[config.mk]
export PLATFORM = asap7
export DESIGN_NAME = scmi_doorbell_responder_flat
export DESIGN_NICKNAME = d
export VERILOG_FILES = /design/src/rtl/scmi_doorbell_if.sv /design/src/rtl/scmi_doorbell_responder.sv /design/src/flat_wrapper.sv
export SDC_FILE = /design/constraint.sdc
export NUM_CORES = 1
export LEC_CHECK = 0
export BUFFER_PORTS_ARGS = -buffer_cell BUFx2_ASAP7_75t_R
export CORE_UTILIZATION = 40
export CORNER = TC
export CTS_BUF_LIST = BUFx4_ASAP7_75t_R BUFx8_ASAP7_75t_R
export DETAILED_ROUTE_END_ITERATION = 12
export PLACE_DENSITY = 0.67
export SLEW_MARGIN = 20
export SYNTH_ARGS = -nofsm -noshare
export SYNTH_HDL_FRONTEND = slang
export SYNTH_SLANG_ARGS = --single-unit
[constraint.sdc]
# times in ps, capacitances in fF
create_clock -name clk_i -period 380 [get_ports clk_i]
set_input_delay 76 -clock clk_i [delete_from_list [all_inputs] [get_ports clk_i]]
set_output_delay 76 -clock clk_i [all_outputs]
set_load 10 [all_outputs]
[src/rtl/scmi_doorbell_if.sv]
// scmi_doorbell_if
//   Groups the firmware-facing streams and the shared-memory write port of the
//   SCMI doorbell responder.
//
//   Handshake rule for both streams (msg_*, done_*): a transfer happens on a
//   rising clock edge where valid and ready are both 1. Once valid is raised,
//   valid and its payload hold steady until that transfer. Ready may change
//   freely. The memory port uses the same rule with req/gnt as the pair.
//   rvalid is a one-cycle write response that arrives after the grant.
//
//   Signals:
//     msg_valid / msg_ready / msg_ch    : pending-channel offer to firmware
//     done_valid / done_ready / done_ch : firmware completion report
//     mem_req / mem_gnt / mem_addr / mem_wdata / mem_we / mem_rvalid
//                                       : write-only shared-memory port
//   Modports:
//     slave  : responder side (drives offers, accepts completions, issues writes)
//     master : firmware/memory side
interface scmi_doorbell_if #(
    parameter int NUM_CH     = 8,
    parameter int ADDR_WIDTH = 32
);
    localparam int CH_W = $clog2(NUM_CH);

    logic                  msg_valid;
    logic                  msg_ready;
    logic [CH_W-1:0]       msg_ch;
    logic                  done_valid;
    logic                  done_ready;
    logic [CH_W-1:0]       done_ch;
    logic                  mem_req;
    logic                  mem_gnt;
    logic [ADDR_WIDTH-1:0] mem_addr;
    logic [31:0]           mem_wdata;
    logic                  mem_we;
    logic                  mem_rvalid;

    modport slave (
        output msg_valid, msg_ch,
        input  msg_ready,
        input  done_valid, done_ch,
        output done_ready,
        output mem_req, mem_addr, mem_wdata, mem_we,
        input  mem_gnt, mem_rvalid
    );

    modport master (
        input  msg_valid, msg_ch,
        output msg_ready,
        output done_valid, done_ch,
        input  done_ready,
        input  mem_req, mem_addr, mem_wdata, mem_we,
        output mem_gnt, mem_rvalid
    );
endinterface

[src/rtl/scmi_doorbell_responder.sv]
// scmi_doorbell_responder
//   Platform-side end of the SCMI doorbell channels. Doorbell rises are latched
//   per channel and offered round-robin to firmware. A completion report makes
//   the block write channel.status = 1 into the channel's shared-memory slot
//   and then pulse that channel's completion interrupt.
//
//   Ports:
//     clk_i, rst_ni : clock, synchronous active-low reset
//     doorbell_i    : agent doorbell levels (already synchronous to clk_i)
//     bus           : offer stream, completion stream and memory port (slave)
//     irq_o         : per-channel completion interrupt, IRQ_CYCLES long
//     overrun_o     : sticky per-channel doorbell overrun flags
//     err_o         : one-cycle pulse, completion for a channel not in service
//     fsm_state_o   : completion FSM state (IDLE=0, WR_REQ=1, WR_RSP=2, IRQ=3)
module scmi_doorbell_responder #(
    parameter int          NUM_CH        = 8,
    parameter int          ADDR_WIDTH    = 32,
    parameter logic [31:0] BASE_ADDR     = 32'h2000_0000,
    parameter logic [31:0] CH_STRIDE     = 32'h20,
    parameter logic [31:0] STATUS_OFFSET = 32'h4,
    parameter int          IRQ_CYCLES    = 4
) (
    input  logic              clk_i,
    input  logic              rst_ni,
    input  logic [NUM_CH-1:0] doorbell_i,
    scmi_doorbell_if.slave    bus,
    output logic [NUM_CH-1:0] irq_o,
    output logic [NUM_CH-1:0] overrun_o,
    output logic              err_o,
    output logic [1:0]        fsm_state_o
);
    localparam int CH_W  = $clog2(NUM_CH);
    localparam int CNT_W = $clog2(IRQ_CYCLES + 1);
    localparam logic [ADDR_WIDTH-1:0] BASE_A   = ADDR_WIDTH'(BASE_ADDR);
    localparam logic [ADDR_WIDTH-1:0] STRIDE_A = ADDR_WIDTH'(CH_STRIDE);
    localparam logic [ADDR_WIDTH-1:0] OFFSET_A = ADDR_WIDTH'(STATUS_OFFSET);

    typedef enum logic [1:0] {IDLE, WR_REQ, WR_RSP, IRQ} state_t;

    state_t            state, state_n;
    logic [NUM_CH-1:0] db_q, pending, in_service, overrun;
    logic [NUM_CH-1:0] rise, eligible, hs_mask, done_mask;
    logic [CH_W-1:0]   ptr, msg_ch_q, cur_ch, pick_ch, cand;
    logic              pick_found;
    logic              msg_valid_q, done_ready_q, err_q;
    logic              hs, done_fire, done_hit;
    logic [CNT_W-1:0]  irq_cnt;

    logic                  mem_req, mem_we;
    logic [ADDR_WIDTH-1:0] mem_addr;
    logic [31:0]           mem_wdata;
    logic [NUM_CH-1:0]     irq;

    assign rise      = doorbell_i & ~db_q;
    assign eligible  = pending & ~in_service;
    assign hs        = msg_valid_q & bus.msg_ready;
    assign hs_mask   = hs ? (NUM_CH'(1) << msg_ch_q) : '0;
    assign done_fire = (state == IDLE) & done_ready_q & bus.done_valid;
    assign done_hit  = done_fire & in_service[bus.done_ch];
    assign done_mask = done_hit ? (NUM_CH'(1) << bus.done_ch) : '0;

    // First eligible channel at or above the pointer, wrapping.
    always_comb begin
        pick_found = 1'b0;
        pick_ch    = '0;
        cand       = '0;
        for (int k = 0; k < NUM_CH; k++) begin
            cand = CH_W'((int'(ptr) + k) % NUM_CH);
            if (!pick_found && eligible[cand]) begin
                pick_found = 1'b1;
                pick_ch    = cand;
            end
        end
    end

    // Doorbell latching and offer stream; runs independently of the FSM.
    always_ff @(posedge clk_i) begin
        if (!rst_ni) begin
            db_q         <= '0;
            pending      <= '0;
            in_service   <= '0;
            overrun      <= '0;
            ptr          <= '0;
            msg_valid_q  <= 1'b0;
            msg_ch_q     <= '0;
            done_ready_q <= 1'b0;
            err_q        <= 1'b0;
            cur_ch       <= '0;
            irq_cnt      <= '0;
        end else begin
            db_q       <= doorbell_i;
            // A rise in the handshake cycle re-arms the channel.
            pending    <= (pending & ~hs_mask) | rise;
            in_service <= (in_service | hs_mask) & ~done_mask;
            // A fresh overrun wins over the clear from a same-cycle completion.
            overrun    <= (overrun & ~done_mask) | (rise & (pending | in_service));
            if (msg_valid_q) begin
                if (hs) begin
                    msg_valid_q <= 1'b0;
                    ptr <= (msg_ch_q == CH_W'(NUM_CH - 1)) ? '0 : msg_ch_q + CH_W'(1);
                end
            end else if (pick_found) begin
                msg_valid_q <= 1'b1;
                msg_ch_q    <= pick_ch;
            end
            // Registered so it reads 0 straight out of reset.
            done_ready_q <= (state_n == IDLE);
            err_q        <= done_fire & ~in_service[bus.done_ch];
            if (done_hit) cur_ch <= bus.done_ch;
            irq_cnt <= (state == IRQ) ? irq_cnt + CNT_W'(1) : '0;
        end
    end

    always_ff @(posedge clk_i) begin
        if (!rst_ni) state <= IDLE;
        else         state <= state_n;
    end

    always_comb begin
        state_n   = state;
        mem_req   = 1'b0;
        mem_we    = 1'b0;
        mem_wdata = '0;
        mem_addr  = '0;
        irq       = '0;
        case (state)
            IDLE: begin
                if (done_hit) state_n = WR_REQ;
            end
            WR_REQ: begin
                mem_req   = 1'b1;
                mem_we    = 1'b1;
                mem_wdata = 32'h1;
                mem_addr  = BASE_A + STRIDE_A * ADDR_WIDTH'(cur_ch) + OFFSET_A;
                if (bus.mem_gnt) state_n = WR_RSP;
            end
            WR_RSP: begin
                if (bus.mem_rvalid) state_n = IRQ;
            end
            IRQ: begin
                irq = NUM_CH'(1) << cur_ch;
                if (irq_cnt == CNT_W'(IRQ_CYCLES - 1)) state_n = IDLE;
            end
            default: state_n = IDLE;
        endcase
    end

    assign bus.msg_valid  = msg_valid_q;
    assign bus.msg_ch     = msg_ch_q;
    assign bus.done_ready = done_ready_q;
    assign bus.mem_req    = mem_req;
    assign bus.mem_we     = mem_we;
    assign bus.mem_wdata  = mem_wdata;
    assign bus.mem_addr   = mem_addr;
    assign irq_o          = irq;
    assign overrun_o      = overrun;
    assign err_o          = err_q;
    assign fsm_state_o    = state;
endmodule

[src/flat_wrapper.sv]
// flat-port wrapper written by rule: the top's interface ports become plain ports
module scmi_doorbell_responder_flat 
#(
    parameter int          NUM_CH        = 8,
    parameter int          ADDR_WIDTH    = 32,
    parameter logic [31:0] BASE_ADDR     = 32'h2000_0000,
    parameter logic [31:0] CH_STRIDE     = 32'h20,
    parameter logic [31:0] STATUS_OFFSET = 32'h4,
    parameter int          IRQ_CYCLES    = 4
)
  (clk_i, rst_ni, doorbell_i, irq_o, overrun_o, err_o, fsm_state_o, bus_msg_valid, bus_msg_ch, bus_msg_ready, bus_done_valid, bus_done_ch, bus_done_ready, bus_mem_req, bus_mem_addr, bus_mem_wdata, bus_mem_we, bus_mem_gnt, bus_mem_rvalid);
  scmi_doorbell_if #(.NUM_CH(NUM_CH), .ADDR_WIDTH(ADDR_WIDTH)) bus_i ();
  input  logic clk_i;
  input  logic rst_ni;
  input  logic [NUM_CH-1:0] doorbell_i;
  output logic [NUM_CH-1:0] irq_o;
  output logic [NUM_CH-1:0] overrun_o;
  output logic err_o;
  output logic [1:0] fsm_state_o;
  output wire logic [$bits(bus_i.msg_valid)-1:0] bus_msg_valid;
  output wire logic [$bits(bus_i.msg_ch)-1:0] bus_msg_ch;
  input wire logic [$bits(bus_i.msg_ready)-1:0] bus_msg_ready;
  input wire logic [$bits(bus_i.done_valid)-1:0] bus_done_valid;
  input wire logic [$bits(bus_i.done_ch)-1:0] bus_done_ch;
  output wire logic [$bits(bus_i.done_ready)-1:0] bus_done_ready;
  output wire logic [$bits(bus_i.mem_req)-1:0] bus_mem_req;
  output wire logic [$bits(bus_i.mem_addr)-1:0] bus_mem_addr;
  output wire logic [$bits(bus_i.mem_wdata)-1:0] bus_mem_wdata;
  output wire logic [$bits(bus_i.mem_we)-1:0] bus_mem_we;
  input wire logic [$bits(bus_i.mem_gnt)-1:0] bus_mem_gnt;
  input wire logic [$bits(bus_i.mem_rvalid)-1:0] bus_mem_rvalid;
  assign bus_msg_valid = bus_i.msg_valid;
  assign bus_msg_ch = bus_i.msg_ch;
  assign bus_i.msg_ready = bus_msg_ready;
  assign bus_i.done_valid = bus_done_valid;
  assign bus_i.done_ch = bus_done_ch;
  assign bus_done_ready = bus_i.done_ready;
  assign bus_mem_req = bus_i.mem_req;
  assign bus_mem_addr = bus_i.mem_addr;
  assign bus_mem_wdata = bus_i.mem_wdata;
  assign bus_mem_we = bus_i.mem_we;
  assign bus_i.mem_gnt = bus_mem_gnt;
  assign bus_i.mem_rvalid = bus_mem_rvalid;
  scmi_doorbell_responder #(.NUM_CH(NUM_CH), .ADDR_WIDTH(ADDR_WIDTH), .BASE_ADDR(BASE_ADDR), .CH_STRIDE(CH_STRIDE), .STATUS_OFFSET(STATUS_OFFSET), .IRQ_CYCLES(IRQ_CYCLES)) u_core (.clk_i(clk_i), .rst_ni(rst_ni), .doorbell_i(doorbell_i), .bus(bus_i), .irq_o(irq_o), .overrun_o(overrun_o), .err_o(err_o), .fsm_state_o(fsm_state_o));
endmodule
==> summary.txt <==
Outcome
  • Status: complete, but fails checks
  • Failing checks: setup timing

Drt
  • DR iter-0 viols: 96
  • Via Count: 3,973
  • Drc violations: 0
  • Initial DRT Pass Iterations: 3
  • ANT nets after route: 0
  • Routed vias/inst: between 6 and 7
  • Total wire length: 1080 um
  • Drt wl/cell: 1.86 um

Yosys
  • Synth cell types: 41
  • Sequential-to-total area share from yosys stat: 28.6%
  • Area contributors post-synth: DFFHQNx1 29%, BUFx2 11%, AND3x1 6.5%
  • Syn Inst Count: about 440
  • Avg Cell Area, Syn: 0.114 um^2
  • Post-synth top area share: 28.6%
  • Top FF cell, synth: DFFHQNx1
  • Mapped Area: 50.0 um^2
  • Async SR Flop Fraction: 0%
  • FF+latch count, synth: 49
  • Yosys warning total: 1
  • Area leader, netlist: DFFHQNx1

Global route
  • Tot GR Track Use: 7.37%
  • Vias in the first global route: roughly 3,700
  • First-pass GRT wire length: 1680 um
  • Largest net degree at the start of global routing: 24
  • Gr ovfl total: 0

STA
  • Clock period minus final worst setup slack: roughly 380 ps
  • Period utilisation layout: 100%
  • Slew @ Worst Pin: 95.4 ps
  • Worst Skew: 4.04 ps
  • Final hold viol count: 0
  • Hold slack: 35.8 ps
  • Fmax: 2620 MHz
  • Max_slew headroom: 70.2%
  • RSZ-0062 raised after global routing: yes
  • Slew Limit Fails: 0
  • Setup WS post-layout: -1.53 ps
  • Setup violators final: 1

Cells and area
  • Layout cell share with drive strength beyond 1: around a third
  • Final core utilization: 45.6%
  • N_diodes: 0
  • Final instance area: about 56 um^2
  • Multi-input gate area: roughly 27 um^2
  • Area grow syn2layout: 12.4%
  • Final Non-Filler Cells: 582
  • Most frequent cells in the layout: 58 x TIELOx1, 51 x INVx1, 49 x DFFHQNx1, 48 x BUFx2, 36 x AND3x1
  • Fin nets: between 500 and 600
  • FF/Latch Area: 14.3 um^2
  • Commonest non-fill, non-tap cell in the layout: TIELOx1
  • Fill count: 627

Floorplanning
  • Die area: 174 um^2
  • Die width: 13.2 um
  • Initial Util: between 40% and 50%
  • Io pins: 107
  • Std-Cell Rows: 41
  • Die height: 13.2 um
  • Core area: 123 um^2

Power and ir drop
  • Clk pwr share: 16.2%
  • Psw: about 0.00022 W
  • Combinational share of power: approximately 48%
  • Peak VDD IR: 0.00396 V
  • Pwr Density: 9080 nW/um^2
  • Part of the power in registers: 35.5%
  • Power, Total: 0.000510 W
  • Internal power: 0.000293 W
  • Leak: 47.5 nW
  • Sw Ratio: 42.6%

Clock network
  • Root Driver: BUFx4
  • Hold_buf cts: 0
  • CTS buffer count: 5
  • Clock buffer depth: 2
  • CTS tree: done
  • Reg clk slew, reported paths: 29 ps
  • Clock latency on the worst-skew pair: roughly 59 ps
  • H-tree Lvls: 2
  • Clock sink total: 49

Critical path
  • CP Launch Type: flop
  • Crit Path Max Fanout: 5
  • Crit path kind: reg -> reg
  • Crit path DAT: roughly 430 ps
  • Setup crit end kind: flop
  • CP required: 428 ps

Placement
  • Placed instance count: 568
  • Hpwl dp: 893 um
  • Port bufs: 48
  • Instance area at placement: approximately 55 um^2
  • RePlAce Congestion: around 0.60

Hold path
  • HP Class: in -> reg

Job
  • Max-capacitance violation count: 0
## timing repair
action	4_1_cts	5_1_grt
pin swaps	2	12
resized for setup	2	4
gates cloned	0	1
setup buffers	1	4
setup endpoints to repair	1	3
## power by group through the flow
stage          logic, W  registers, W  clock network, W
2_1_floorplan  0.000222      0.000182                 0
3_3_place_gp   0.000236      0.000187                 0
3_5_place_dp   0.000238      0.000187                 0
4_1_cts        0.000240      0.000181         0.0000830
5_1_grt        0.000255      0.000182         0.0000879
6_report       0.000247      0.000181         0.0000825
## routing by layer
metal	vias to the layer above	routed length (um)	global-route usage (%)
M1	1547	-	-
M2	2073	422	17.3
M3	280	480	13.2
M4	73	118	2.70
M5	0	62	3.20
M6	0	0	0
M7	-	0	0
## metrics by stage
| stage | worst slack, ps | TNS, ps |
|---|---|---|
| 4_1_cts | 2.57 | 0 |
| 6_report | -1.53 | -1.53 |
| 5_1_grt | -7.86 | -22.5 |
| 3_3_place_gp | 1.55 | 0 |
| 3_5_place_dp | -2.86 | -2.86 |
| 2_1_floorplan | 3.50 | 0 |
## final cells by class
| type | instances | area share (%) |
|---|---|---|
| inverters | 52 | 4.10 |
| flip-flops and latches | 49 | 25.4 |
| clock inverters | 2 | 0.312 |
| multi-input cells | 256 | 48.9 |
| clock buffers | 6 | 1.09 |
| well taps | 82 | 4.26 |
| tie cells | 58 | 4.52 |
| repair buffers | 77 | 11.4 |
## synthesized netlist by cell type, types with 2 or more instances
library cell  instances
AOI211x1              4
OAI21x1               3
OR2x2                 6
OA33x2                2
DFFHQNx1             49
AND3x1               37
AO33x2                5
AND4x1               13
AOI221x1              2
AO211x2               2
INVx1                51
OR4x1                13
OA31x2                4
XNOR2x2               5
AND2x2               27
OR5x1                 4
AO221x1               4
AO21x1               11
XOR2x2                3
AO22x1                3
AOI21x1               8
NOR3x1                3
BUFx2                76
OR3x1                16
OA21x2                8
OA211x2              13
NAND2x1              29
NOR2x1               10
AND5x1                3
AO32x1               12
BUFx3                 2
## cells by family after synthesis
logic type      after synthesis  synth area share, %
xor+xnor                      8                 2.57
buf+inv                     132                 16.5
compound gates               84                 21.7
flops                        49                 28.6
simple gates                164                 30.4
other cells                   1               0.0876
## path summary, 6_finish.rpt
check                                    start                   end  slack (ps)  cells past startpoint
worst min register to register  u_core.db_q[0]     u_core.pending[0]          56                      1
worst min-delay path             doorbell_i[7]        u_core.db_q[7]          36                      2
worst max-delay path             u_core.ptr[0]  u_core.bus.msg_ch[1]          -2                      9
worst max register to register   u_core.ptr[0]  u_core.bus.msg_ch[1]          -2                      9
## state kept, by name (all words and copies together), names as in the netlist, 2 cells and up
register	count
u_core.fsm_state_o	2
u_core.cur_ch	3
u_core.db_q	8
u_core.overrun_o	8
u_core.bus.msg_ch	3
u_core.in_service	8
u_core.ptr	3
u_core.pending	8
u_core.irq_cnt	3
## critical path: stages (launching register included)
cell and delay, ps:
DFFHQNx1 67, BUFx6f 28, OR3x2 39, AND3x1 21, AO33x2 42, AO221x1 38, OR5x1 58, AOI211x1 20
OA31x2 31, OA31x2 26
Note: power is estimated with default switching activity, not from simulation.
